### config.mk
export PLATFORM = ihp-sg13g2
export DESIGN_NAME = matmul_scheduler
export DESIGN_NICKNAME = d
export VERILOG_FILES = /design/src/rtl/matmul_scheduler.sv
export SDC_FILE = /design/constraint.sdc
export NUM_CORES = 1
export LEC_CHECK = 0
export ABC_AREA = 1
export BUFFER_PORTS_ARGS = -buffer_cell sg13g2_buf_4
export CAP_MARGIN = 10
export CORE_ASPECT_RATIO = 1.1
export CORE_MARGIN = 20
export CORE_UTILIZATION = 40
export CTS_BUF_LIST = sg13g2_buf_2 sg13g2_buf_4 sg13g2_buf_8
export DETAILED_ROUTE_END_ITERATION = 7
export PLACE_DENSITY = 0.85
export SLEW_MARGIN = 20
export SYNTH_ARGS = -nofsm -noshare
export SYNTH_HDL_FRONTEND = slang
export SYNTH_SLANG_ARGS = --single-unit
### constraint.sdc
create_clock -name clk -period 1.2 [get_ports clk]
set_input_delay 0.24 -clock clk [delete_from_list [all_inputs] [get_ports clk]]
set_output_delay 0.24 -clock clk [all_outputs]
set_load 0.03 [all_outputs]
### src/rtl/matmul_scheduler.sv
// Round-robin arbiter that time-shares one 3x3 signed matrix multiplier between two
// requesters: fetches A/B operands, loads the multiplier, starts it, forwards results.
module matmul_scheduler #(
  parameter int DATA_WIDTH = 32,
  parameter int TIMEOUT    = 63,
  localparam int ACC_WIDTH = 2*DATA_WIDTH+2
) (
  input  logic                  clk,
  input  logic                  rst_n,
  input  logic [1:0]            req,
  output logic [1:0]            gnt,
  output logic                  op_rd,
  output logic                  op_sel,
  output logic [3:0]            op_addr,
  input  logic [DATA_WIDTH-1:0] op_data0,
  input  logic [DATA_WIDTH-1:0] op_data1,
  output logic [DATA_WIDTH-1:0] mm_a_in,
  output logic [DATA_WIDTH-1:0] mm_b_in,
  output logic [3:0]            mm_a_addr,
  output logic [3:0]            mm_b_addr,
  output logic                  mm_a_wen,
  output logic                  mm_b_wen,
  output logic                  mm_start,
  input  logic [ACC_WIDTH-1:0]  mm_c_out,
  input  logic                  mm_c_valid,
  input  logic                  mm_done,
  input  logic [1:0]            mm_c_row,
  input  logic [1:0]            mm_c_col,
  output logic [ACC_WIDTH-1:0]  res_data,
  output logic [3:0]            res_idx,
  output logic [1:0]            res_valid,
  output logic [1:0]            cpl,
  output logic [1:0]            err,
  output logic                  busy
);

  localparam int TW = $clog2(TIMEOUT+1);

  typedef enum logic [2:0] {
    S_IDLE, S_LOAD_A, S_LOAD_B, S_START, S_WAIT, S_CPL
  } state_t;

  state_t               state_q, state_d;
  logic [1:0]           gnt_q, gnt_d;
  logic                 last_q, last_d;
  logic [3:0]           cnt_q, cnt_d;
  logic [TW-1:0]        tmo_q, tmo_d;
  logic                 wen_a_q, wen_a_d;
  logic                 wen_b_q, wen_b_d;
  logic [3:0]           addr_q, addr_d;
  logic                 start_q, start_d;
  logic [ACC_WIDTH-1:0] res_data_q, res_data_d;
  logic [3:0]           res_idx_q, res_idx_d;
  logic [1:0]           res_valid_q, res_valid_d;
  logic [1:0]           err_q, err_d;

  always_comb begin
    state_d     = state_q;
    gnt_d       = gnt_q;
    last_d      = last_q;
    cnt_d       = cnt_q;
    tmo_d       = tmo_q;
    start_d     = 1'b0;
    res_data_d  = res_data_q;
    res_idx_d   = res_idx_q;
    res_valid_d = '0;
    err_d       = '0;

    op_rd   = (state_q == S_LOAD_A) || (state_q == S_LOAD_B);
    op_sel  = (state_q == S_LOAD_B);
    op_addr = op_rd ? cnt_q : '0;
    wen_a_d = op_rd & ~op_sel;
    wen_b_d = op_rd & op_sel;
    addr_d  = op_addr;

    case (state_q)
      S_IDLE: begin
        if (req != 2'b00) begin
          // last_q holds the index of the requester granted most recently
          if (req == 2'b11) gnt_d = last_q ? 2'b01 : 2'b10;
          else              gnt_d = req;
          last_d  = gnt_d[1];
          cnt_d   = '0;
          state_d = S_LOAD_A;
        end
      end
      S_LOAD_A: begin
        cnt_d = cnt_q + 4'd1;
        if (cnt_q == 4'd8) begin
          cnt_d   = '0;
          state_d = S_LOAD_B;
        end
      end
      S_LOAD_B: begin
        cnt_d = cnt_q + 4'd1;
        if (cnt_q == 4'd8) begin
          cnt_d   = '0;
          state_d = S_START;
        end
      end
      S_START: begin
        // start is registered so it lands the cycle after the final B write
        start_d = 1'b1;
        tmo_d   = '0;
        state_d = S_WAIT;
      end
      S_WAIT: begin
        if (mm_c_valid) begin
          res_data_d  = mm_c_out;
          res_idx_d   = {2'b00, mm_c_row} * 4'd3 + {2'b00, mm_c_col};
          res_valid_d = gnt_q;
        end
        if (mm_done) begin
          state_d = S_CPL;
        end else if (tmo_q == TW'(TIMEOUT)) begin
          err_d   = gnt_q;
          gnt_d   = '0;
          state_d = S_IDLE;
        end else begin
          tmo_d = tmo_q + 1'b1;
        end
      end
      S_CPL: begin
        gnt_d   = '0;
        state_d = S_IDLE;
      end
      default: begin
        gnt_d   = '0;
        state_d = S_IDLE;
      end
    endcase
  end

  always_ff @(posedge clk or negedge rst_n) begin
    if (!rst_n) begin
      state_q     <= S_IDLE;
      gnt_q       <= '0;
      last_q      <= 1'b1;
      cnt_q       <= '0;
      tmo_q       <= '0;
      wen_a_q     <= 1'b0;
      wen_b_q     <= 1'b0;
      addr_q      <= '0;
      start_q     <= 1'b0;
      res_data_q  <= '0;
      res_idx_q   <= '0;
      res_valid_q <= '0;
      err_q       <= '0;
    end else begin
      state_q     <= state_d;
      gnt_q       <= gnt_d;
      last_q      <= last_d;
      cnt_q       <= cnt_d;
      tmo_q       <= tmo_d;
      wen_a_q     <= wen_a_d;
      wen_b_q     <= wen_b_d;
      addr_q      <= addr_d;
      start_q     <= start_d;
      res_data_q  <= res_data_d;
      res_idx_q   <= res_idx_d;
      res_valid_q <= res_valid_d;
      err_q       <= err_d;
    end
  end

  assign gnt       = gnt_q;
  assign mm_a_in   = gnt_q[0] ? op_data0 : (gnt_q[1] ? op_data1 : '0);
  assign mm_b_in   = mm_a_in;
  assign mm_a_addr = addr_q;
  assign mm_b_addr = addr_q;
  assign mm_a_wen  = wen_a_q;
  assign mm_b_wen  = wen_b_q;
  assign mm_start  = start_q;
  assign res_data  = res_data_q;
  assign res_idx   = res_idx_q;
  assign res_valid = res_valid_q;
  assign cpl       = (state_q == S_CPL) ? gnt_q : 2'b00;
  assign err       = err_q;
  assign busy      = (state_q != S_IDLE);

endmodule

# [Word-level counts from Yosys, hierarchy flattened]
# Index checks and enable logic that the tools add are counted.
[word_totals] register_bits=97 input_bits=140 output_inout_bits=160 wordCells=78
[op_classes] n_addsub=3 mul=1 eq_ne=15 n_mux=28 bitwise_logic=4 reduce_logical=14
[ops] op="$mux 32" n=2
[ops] op="$mux 2" n=11
[ops] op="$mux 3" n=5
[ops] op="$pmux 3 s5" n=1
[ops] op="$mux 4" n=3
[ops] op="$mux 6" n=2
[ops] op="$pmux 6 s2" n=1
[ops] op="$ne 2x2->1 const B" n=4
[ops] op="$pmux 4 s2" n=1
[ops] op="$reduce_and 4->1" n=2
[ops] op="$add 6x1->6 const B" n=1
[ops] op="$eq 3x2->1 const B" n=2
[ops] op="$eq 3x3->1 const B" n=2
[ops] op="$eq 6x6->1 const B" n=1
[ops] op="$pmux 2 s3" n=1
[ops] op="$reduce_and 2->1" n=3
[ops] op="$reduce_bool 2->1" n=3
[ops] op="$add 4x1->4 const B" n=1
[ops] op="$add 4x2->4" n=1
[ops] op="$eq 4x4->1 const B" n=1
[ops] op="$mul 2x2->4 const B" n=1
[ops] op="$ne 2x1->1 const B" n=2
[ops] op="$eq 3x1->1 const B" n=1
[ops] op="$logic_not 3->1" n=1
[ops] op="10 further kinds" n=12

# [Depth between registers and ports, before layout]
# Gate-level depths: netlist (run 1).
[depth] depth_word=4 mapped_depth=8 depth_no_buf=8

# [Worst setup path after synthesis (run 1)]
# Ideal clock, no wire load.
[synth_timing] kind="flip-flop to output port" startpoint="register gnt_q[0] (netlist: gnt[0])" endpoint="output port mm_b_in[10]" arrival_time_ps=1222 t_required_ps=960 setup_slack_ps=-262 stages_incl_launch_ff=7 path_buffers=3 cell_sequence="dfrbpq_1 buf_1 inv_1 nand2_1 buf_1 o21ai_1 buf_1"
[synth_between] elab_chain_len=1
[synth_rtl] element="from (decl)" line_no="44" source="logic [1:0] gnt_q, gnt_d;"
[synth_rtl] element="from (signal assigned)" line_no="151" source="gnt_q <= gnt_d;"
[synth_rtl] element="$mux 32" line_no="167" source="assign mm_a_in = gnt_q[0] ? op_data0 : (gnt_q[1] ? op_data1 : '0);"
[synth_rtl] element="to (decl)" line_no="18" source="output logic [DATA_WIDTH-1:0] mm_b_in,"
# No other way between the ends.

# [Final worst setup path (run 1)]
[layout_timing] startpoint="register gnt_q[0] (netlist: gnt[0])" endpoint="output port mm_b_in[7]"
# The elaborated chain is that of the path after synthesis.

==> results of run 1 <==
-- worst reg2reg max path, delay by kind of cell (launching register included) --
| kind | cells | stage delay [ns] |
|---|---|---|
| buffers and inverters | 7 | 0.48 |
| AND/OR/NAND/NOR | 4 | 0.40 |
| flip-flops | 1 | 0.21 |
-- final cells by class --
cell class	count	area [um2]	area share [%]
Sequential cell	97	4760	35.2
Timing Repair Buffer	378	5160	38.1
Clock inverter	15	81.6	0.603
Inverter	54	330	2.44
Multi-Input combinational cell	249	2800	20.7
Clock buffer	17	401	2.96
-- where the power goes --
part	internal [W]	switching, W
clock	0.00107	0.000798
sequential	0.00633	0.000576
combinational	0.00373	0.00439
-- cell families after synthesis --
family | after synthesis
and+or+nand+nor | 129
buffers and inverters | 106
DFF | 97
muxes | 66
AOI/OAI and AO/OA | 50
xor gates and xnor gates | 4
-- metal layers --
layer   vias up  global-route usage (%)  share of wire (%)  wire length (um)
Metal1     2214                       -                  -                 -
Metal2     1924                    20.9                 45             11100
Metal3      146                    16.4                 52             13000
Metal4        0                   0.276                3.2               799
Metal5        -                       0                  0                 0
-- cell usage in the layout, fill, tap and decap left out, drive strengths merged --
master,count
buf,395
dfrbpq,97
nand2,77
inv,69
mux2,66
o21ai,42
nor2,21
nand3,13
nor3,9
a21oi,7
xnor2,4
nand2b,3
nor4,2
nor2b,2
and2,1
a22oi,1
nand4,1
-- flip-flops by register name (all words and copies together), names as in the netlist --
signal and cells:
mm_a_wen 1, res_idx 4, res_data 66, last_q 1, tmo_q 6, cnt_q 4, mm_b_wen 1, mm_a_addr 4
gnt 2, mm_start 1, state_q 3, res_valid 2, err 2
-- path summary, 6_finish.rpt --
| path | startpoint | to | cells after the start |
|---|---|---|---|
| max | gnt[0] | mm_b_in[7] | 5 |
| min | mm_done | err[1] | 2 |
| max reg2reg | state_q[0] | mm_a_addr[2] | 11 |
| min reg2reg | res_idx[0] | res_idx[0] | 2 |
| max in group asynchronous | rst_n | res_data[30] | 3 |
| min in group asynchronous | rst_n | res_idx[2] | 1 |
-- what timing repair did --
| item | in CTS | in global routing |
|---|---|---|
| cloned | 0 | 0 |
| setup endpoints to repair | 70 | 105 |
| setup buffers | 15 | 23 |
| gates resized for setup | 30 | 19 |
| pin swaps | 29 | 18 |
-- stage by stage --
step           setup TNS (ns)  power, W
5_1_grt                 -7.73    0.0176
3_3_place_gp                0    0.0143
4_1_cts                 -3.94    0.0167
6_report                -3.54    0.0169
2_1_floorplan           -2.56    0.0112
3_5_place_dp                0    0.0145
==> flow_summary.toml, run 1 <==
[run_status]
status = "finished with violations"
violations = "fanout limit, setup timing"

[cells_and_area]
diodes = 0
instances_no_fill = 810
fillerInstances = 895
final_util_pct = 66.2
layout.nets = 937
drive_gt1_share_pct = 46.0
fin_area_mm2 = 0.0135
areaGrowthSynthToFinish_pct = 59.2

[detailed_routing]
final_antenna_net_count = 0
first_pass_iters = 5
dr.first_iter.drc_count = 244
drc = 0
post_drt_wl_per_cell_um = 30.8
via_count = 4284
viasPerCell = 5.29
wl_um = 25000

[synthesis]
synth.most_common_cell = "dfrbpq_1"
synth_top_cell_by_area = "dfrbpq_1"
synthFlopType = "dfrbpq_1"
synth_comb_area_leader = "multiplexers"
synth_commonest_cells = "dfrbpq_1, nand2_1, mux2_1, inv_1, buf_1"
muxShareOfSynthArea_pct = 14.1
ys_seq_area_share_pct = 55.9
ys_warn_count = 1
synth_seq_cells = 97
yosysTopAreaCellShare_pct = 55.9
postSynthAreaPerCell_um2 = 18.8
yosys.cell_types.count = 24
synth_xor_xnor_area_share_pct = 0.683
synthCells = 452
synth_fp_nets = 592
yosys.area_share.simple_pct = 12.2
syn-cell-area_mm2 = 0.00851
synth_area_leaders = "dfrbpq_1, mux2_1, nand2_1, o21ai_1, buf_16"
synth_compound_area_share_pct = 5.35

[timing]
slew_headroom_pct = 89.3
whs_ns = 0.163
drv_fanout = 1
setup_viol = 66
rsz0062_at_grt = "true"
hold_violations = 0
layout_min_cycle_time_ns = 1.32
clock_skew_ns = 0.00597
layout_setup_ws_ns = -0.121
finalCritPeriodShare_pct = 110
fmax_ghz = 0.757
drv_slew = 0
max_slew.worst_pin.slew_ns = 0.267

[die]
num_io_pins = 300
fp.dieW_um = 179
dieArea_mm2 = 0.0345
initial_core_util_pct = 41.6
core_area_mm2 = 0.0205
n_tap_cell = 0
die_h_um = 193
num_rows = 39

[place]
gp_congestion = 0.640
io_buffers = 299
pre_cts_slack_ns = 0.0807
dpl.hpwl_um = 21100
place_area_mm2 = 0.0126
dp.cells = 743

[setup_path]
r2r_slack_ns = 0.02
crit_buf_inv = 3
critPathArrivalTime_ns = 1.08
critPathSlowestCell = "dfrbpq_2"
crit_fanout = 7
cp_data_required_time_ns = 0.96
start_kind = "flip-flop"
cpPeakStageDelay_ns = 0.22
worstPathCellList = "inv_8 > nand2_2 > buf_4 > o21ai_1 > buf_4"
cp_top_family = "buffers and inverters"
crit_type = "flip-flop to output port"
critical_path.most_common_cell = "buf_4"
worstSetupEndpointType = "output port"

[clocking]
cts_sinks = 97
clock_path_buffers = 2
ctsHoldBuffers = 0
root_buffer = "buf_8"
htree_levels = 4
clk_pin_slew_worst_paths_ns = 0.03
cts_made_buffers = 17
tritoncts = "built"
clk_latency_ns = 0.23

[global_routing]
grt_util_all_layers_pct = 9.28
antenna_found_initial = 0
grt_pass1_wl_um = 34800
grt_max_degree = 17
grt_pass1_vias = 4468
grt_overflow_total = 0

[power]
pwr_density_cell_mw_per_mm2 = 1250
p_leak_nw = 585
ir_drop_v = 0.0268

[min_path]
hold_path.class = "input pin to flip-flop"

[job]
cap_violations = 0
(Power assumes the default switching activity.)
==> run 2, diff against run 1 <==
==> constraint.sdc (replaced) <==
create_clock -name clk -period 1.2 [get_ports clk]
set_input_delay 0.18 -clock clk [delete_from_list [all_inputs] [get_ports clk]]
set_output_delay 0.18 -clock clk [all_outputs]
set_load 0.03 [all_outputs]
==> run 2 against run 1 <==
The flow still finishes with violations (fanout limit, setup timing). Fmax is 7.6% higher. Clock power about the same. Die area did not move. Register-to-register slack gained 0.07 ns. Via count down 3.2%. Sequential share of layout area increased by 0.26 points. Critical endpoint is now mm_a_in[20].
==> flow_summary.toml, run 2 (synthesis results as in run 1) <==
[run_status]
status = "finished with violations"
violations = "fanout limit, setup timing"

[min_path]
min_from = "mm_done"
holdPathEnd = "err[1]"
hold_path.class = "input pin to flip-flop"
min_path_cells = 2

[timing]
tns_ns = -0.277
drv_fanout = 1
fmax_ghz = 0.814
finalCritPeriodShare_pct = 102
layout_setup_ws_ns = -0.0279
whs_ns = 0.102
clock_skew_ns = 0.00348
rsz0062_at_grt = "true"
max_slew.worst_pin.slew_ns = 0.249
slew_headroom_pct = 90.1
layout_min_cycle_time_ns = 1.23
drv_slew = 0
hold_violations = 0
setup_viol = 21

[global_routing]
antenna_found_initial = 0
grt_pass1_vias = 4336
grt_overflow_total = 0
grt_max_degree = 17
grt_util_all_layers_pct = 9.01
grt_pass1_wl_um = 33700

[clocking]
htree_levels = 4
root_buffer = "buf_8"
ctsHoldBuffers = 0
tritoncts = "built"
clk_latency_ns = 0.23
clk_pin_slew_worst_paths_ns = 0.03
cts_sinks = 97
cts_made_buffers = 17
clock_path_buffers = 2

[cells_and_area]
largest_reg_flops = 66
mostFrequentLayoutCells = "buf_4, dfrbpq_1, nand2_1"
drive_gt1_share_pct = 47.2
layout_commonest_cell = "buf_4"
fin_area_mm2 = 0.0134
areaGrowthSynthToFinish_pct = 58.0
diodes = 0
final_util_pct = 65.7
instances_no_fill = 795
layout.nets = 922

[setup_path]
start_kind = "flip-flop"
r2r_slack_ns = 0.09
worstSetupEndpointType = "output port"
critPathArrivalTime_ns = 1.05
cp_data_required_time_ns = 1.02
r2r_cells = 7
crit_fanout = 7
crit_type = "flip-flop to output port"
r2r-start = "state_q[0]"
r2r_end = "res_data[35]"

[power]
ir_drop_v = 0.0413
pwr_density_cell_mw_per_mm2 = 1250
p_leak_nw = 591

[detailed_routing]
wl_um = 24300
first_pass_iters = 4
wl_metal2_um = 10600
wl_metal4_um = 538
final_antenna_net_count = 0
drc = 0
dr.first_iter.drc_count = 202
metal3_length_um = 13000
post_drt_wl_per_cell_um = 30.5
viasPerCell = 5.22
via_count = 4148

[place]
io_buffers = 299
dpl.hpwl_um = 21000
place_area_mm2 = 0.0126
dp.cells = 746
gp_congestion = 0.658

[die]
num_io_pins = 300
dieArea_mm2 = 0.0345
die_h_um = 193
fp.dieW_um = 179
core_area_mm2 = 0.0205
n_tap_cell = 0
num_rows = 39
initial_core_util_pct = 41.6

[job]
cap_violations = 0
run 2: changes by cell type in the layout (fill, tap and decap cells not counted):
cell,previous run,this run
inv_2,1,3
buf_1,54,36
inv_4,4,2
buf_8,30,25
buf_4,302,306
nor4_1,0,1
buf_16,0,2
nor4_2,2,1
buf_2,9,11
run 2: critical path, cell delays in order, from the launching register on:
cell and delay (ns):
dfrbpq_2 0.21, inv_8 0.03, nand2_2 0.05, buf_8 0.10, buf_8 0.08, o21ai_1 0.18
buf_4 0.18
run 2: through the flow:
step,total power (W),worst slack (ns)
after floorplan,0.0112,-0.0243
after global placement,0.0144,0.0737
after detailed placement,0.0145,0.00866
after CTS,0.0166,-0.0395
after global routing,0.0174,-0.0965
final,0.0167,-0.0279
run 2: how the worst max path moves through the flow:
stage                          start           end  depth (start not counted)
after floorplan               gnt[0]   mm_b_in[10]                          6
after global placement    state_q[0]  res_data[44]                          7
after detailed placement  state_q[0]  res_data[35]                          6
after CTS                     gnt[0]   mm_b_in[15]                          6
after global routing          gnt[0]   mm_a_in[14]                          6
final                         gnt[0]   mm_a_in[20]                          6
run 2: final cells by class:
cell class / instances / area, um2
Fill cell: 903 / 7010
Timing Repair Buffer: 363 / 5080
Sequential cell: 97 / 4760
Multi-Input combinational cell: 249 / 2790
Clock buffer: 17 / 401
Inverter: 54 / 323
Clock inverter: 15 / 81.6
run 2: report_power, final:
part | internal, W | switching (W) | total (W)
sequential | 0.00633 | 0.000602 | 0.00694
combinational | 0.00370 | 0.00425 | 0.00796
clock | 0.00107 | 0.000786 | 0.00186
run 2: per-layer routing:
layer / part of all wire (%) / vias to the layer above / track usage, %
Metal2: 44 / 1874 / 19.6
Metal3: 54 / 90 / 16.4
Metal5: 0.44 / - / 0.155
Metal4: 2.2 / 4 / 0.0657
Metal1: - / 2180 / -
run 2: what timing repair did:
action | 4_1_cts | 5_1_grt
setup endpoints to repair | 68 | 81
hold endpoints to repair | 0 | 0
resized for setup | 22 | 18
setup buffers | 10 | 7
pin swaps | 26 | 13
==> run 3, diff against run 2 <==
Settings changed: ABC_AREA 1 to unset, PLACE_DENSITY 0.85 to 0.86.
==> run 3 against run 2 <==
The flow still finishes with violations (fanout limit, setup timing). Critical path type unchanged. Non-clock buffer count grew 21. Worst hold slack better by 0.023 ns. Highest routed layer is now Metal4. Critical path depth stayed put.
==> flow_summary.toml, run 3 <==
[synthesis]
postSynthAreaPerCell_um2 = 20.1
synth_fp_nets = 551
ys_warn_count = 1
yosysTopAreaCellShare_pct = 57.4
synth_seq_cells = 97
synthFlopType = "dfrbpq_1"
syn-cell-area_mm2 = 0.00827
synthCells = 411
ys_seq_area_share_pct = 57.4
yosys.cell_types.count = 27
synth_commonest_cells = "dfrbpq_1, mux2_1, buf_1, inv_1, a22oi_1"
synth_area_leaders = "dfrbpq_1, mux2_1, a22oi_1, buf_1, inv_1"
synth.most_common_cell = "dfrbpq_1"
synth_top_cell_by_area = "dfrbpq_1"

[setup_path]
worstSetupEndpointType = "output port"
critPathArrivalTime_ns = 1.08
cpPeakStageDelay_ns = 0.19
cp_data_required_time_ns = 1.02
r2r_slack_ns = 0
critPathSlowestCell = "dfrbpq_2"
worstPathCellList = "buf_8 > nand2b_2 > a21oi_2 > buf_1 > and2_2 > buf_8"
critical_path.most_common_cell = "buf_8"
start_kind = "flip-flop"
crit_fanout = 7
crit_type = "flip-flop to output port"
crit_buf_inv = 3
r2r_end = "mm_a_addr[3]"
cp_top_family = "buffers and inverters"
r2r_cells = 10
r2r-start = "state_q[1]"

[power]
power.internal_w = 0.0117
pwr_density_cell_mw_per_mm2 = 1250
swShare_pct = 32.8
sequentialPowerShare_pct = 39.5
p_leak_nw = 560
ir_drop_v = 0.0105
comb_power_share_pct = 49.6
pwr-share-clk_pct = 10.9
switchingPower_w = 0.00569

[timing]
rsz0062_at_grt = "true"
layout_min_cycle_time_ns = 1.26
layout_setup_ws_ns = -0.0608
max_slew.worst_pin.slew_ns = 0.238
drv_fanout = 1
tns_ns = -0.129
finalCritPeriodShare_pct = 105
slew_headroom_pct = 90.5
clock_skew_ns = 0.00492
setup_viol = 3
whs_ns = 0.125
fmax_ghz = 0.793
hold_violations = 0
drv_slew = 0

[cells_and_area]
drive_gt1_share_pct = 51.4
diodes = 0
layout_commonest_cell = "buf_4"
mostFrequentLayoutCells = "buf_4, dfrbpq_1, mux2_1"
fillerInstances = 834
layout.nets = 898
largest_reg_flops = 66
areaGrowthSynthToFinish_pct = 68.5
fin_area_mm2 = 0.0139

[detailed_routing]
final_antenna_net_count = 0
first_pass_iters = 4
via_count = 4184
drc = 0
post_drt_wl_per_cell_um = 33.7
viasPerCell = 5.43
dr.first_iter.drc_count = 225
wl_um = 25900

[die]
n_tap_cell = 0
dieArea_mm2 = 0.0338
initial_core_util_pct = 41.0
fp.dieW_um = 177
core_area_mm2 = 0.0202
num_io_pins = 300
die_h_um = 191
num_rows = 39

[global_routing]
grt_pass1_wl_um = 34200
antenna_found_initial = 0
grt_util_all_layers_pct = 9.34
grt_pass1_vias = 4353
grt_max_degree = 17
grt_overflow_total = 0

[min_path]
min_from = "mm_c_row[1]"
holdPathEnd = "res_idx[3]"
min_path_cells = 3
hold_path.class = "input pin to flip-flop"

[clocking]
cts_sinks = 97
clk_latency_ns = 0.23
htree_levels = 4
root_buffer = "buf_8"
cts_made_buffers = 17
clock_path_buffers = 2
clk_pin_slew_worst_paths_ns = 0.03
tritoncts = "built"

[place]
dpl.hpwl_um = 20500
gp_congestion = 0.676
place_area_mm2 = 0.0126
io_buffers = 299

[run_status]
violations = "fanout limit, setup timing"
status = "finished with violations"

[job]
cap_violations = 0
run 3: worst reg2reg max path, stage delays in order, from the launching register on:
cell	delay, ns
dfrbpq_2	0.19
buf_8	0.08
nand2b_2	0.11
a21oi_2	0.15
and2_2	0.17
buf_2	0.09
buf_2	0.07
buf_2	0.07
buf_2	0.06
buf_2	0.06
buf_1	0.05
run 3: stage by stage:
| stage | setup slack, ns | power [W] | utilization, % | instances |
|---|---|---|---|---|
| 2_1_floorplan | -0.0381 | 0.0106 | - | 411 |
| 6_report | -0.0608 | 0.0174 | 69.1 | 771 |
| 5_1_grt | -0.124 | 0.0180 | 69.1 | 771 |
| 3_3_place_gp | 0.104 | 0.0140 | 62.2 | 709 |
| 4_1_cts | -0.00287 | 0.0164 | 65.8 | 755 |
| 3_5_place_dp | 0.0245 | 0.0142 | 62.2 | 709 |
run 3: cells by family (layout without fill, tap and decap cells):
family                    count (synthesis)  count (layout)  synth area share (%)
muxes                                    69              69                  15.1
and+or+nand+nor                          72              72                  8.25
DFF                                      97              97                  57.4
buffers and inverters                    99             459                  9.72
AOI/OAI and AO/OA                        71              71                  8.93
xor gates and xnor gates                  3               3                 0.526
run 3: worst max-delay path by stage:
stage / start / cells past startpoint / endpoint
6_report: state_q[1] / 6 / op_addr[2]
5_1_grt: state_q[1] / 6 / op_addr[2]
3_3_place_gp: state_q[1] / 5 / res_data[27]
3_5_place_dp: state_q[1] / 5 / res_data[23]
2_1_floorplan: gnt[1] / 5 / mm_b_in[10]
4_1_cts: gnt[0] / 6 / mm_a_in[28]
run 3: area by class of cell:
cell class	instances	area (um2)	area share, %
clock buffer	17	401	2.88
inverter	43	270	1.94
sequential	97	4760	34.1
timing repair buffer	384	5690	40.8
multi-input combinational	215	2740	19.6
clock inverter	15	81.6	0.586
run 3: power groups by stage:
stage,clock network [W],logic [W],registers (W)
after CTS,0.00194,0.00757,0.00687
after global routing,0.00204,0.00899,0.00698
final,0.00190,0.00862,0.00686
after global placement,0,0.00715,0.00684
after detailed placement,0,0.00728,0.00689
after floorplan,0,0.00278,0.00782
run 3: repair_timing:
action / CTS / global route
pin swaps: 4 / 10
hold buffers: 0 / 0
hold endpoints to repair: 0 / 0
resized for setup: 25 / 88
gates cloned: 0 / 0
setup buffers: 14 / 18
endpoints found under the setup margin: 71 / 72
run 3: metal layers:
layer   wire (um)  vias up  global-route usage, %  part of all wire [%]
Metal1          -     2162                      -                     -
Metal3      11900      115                   15.2                    46
Metal4        680        0                  0.229                   2.6
Metal5          0        -                      0                     0
Metal2      13300     1907                   22.8                    51
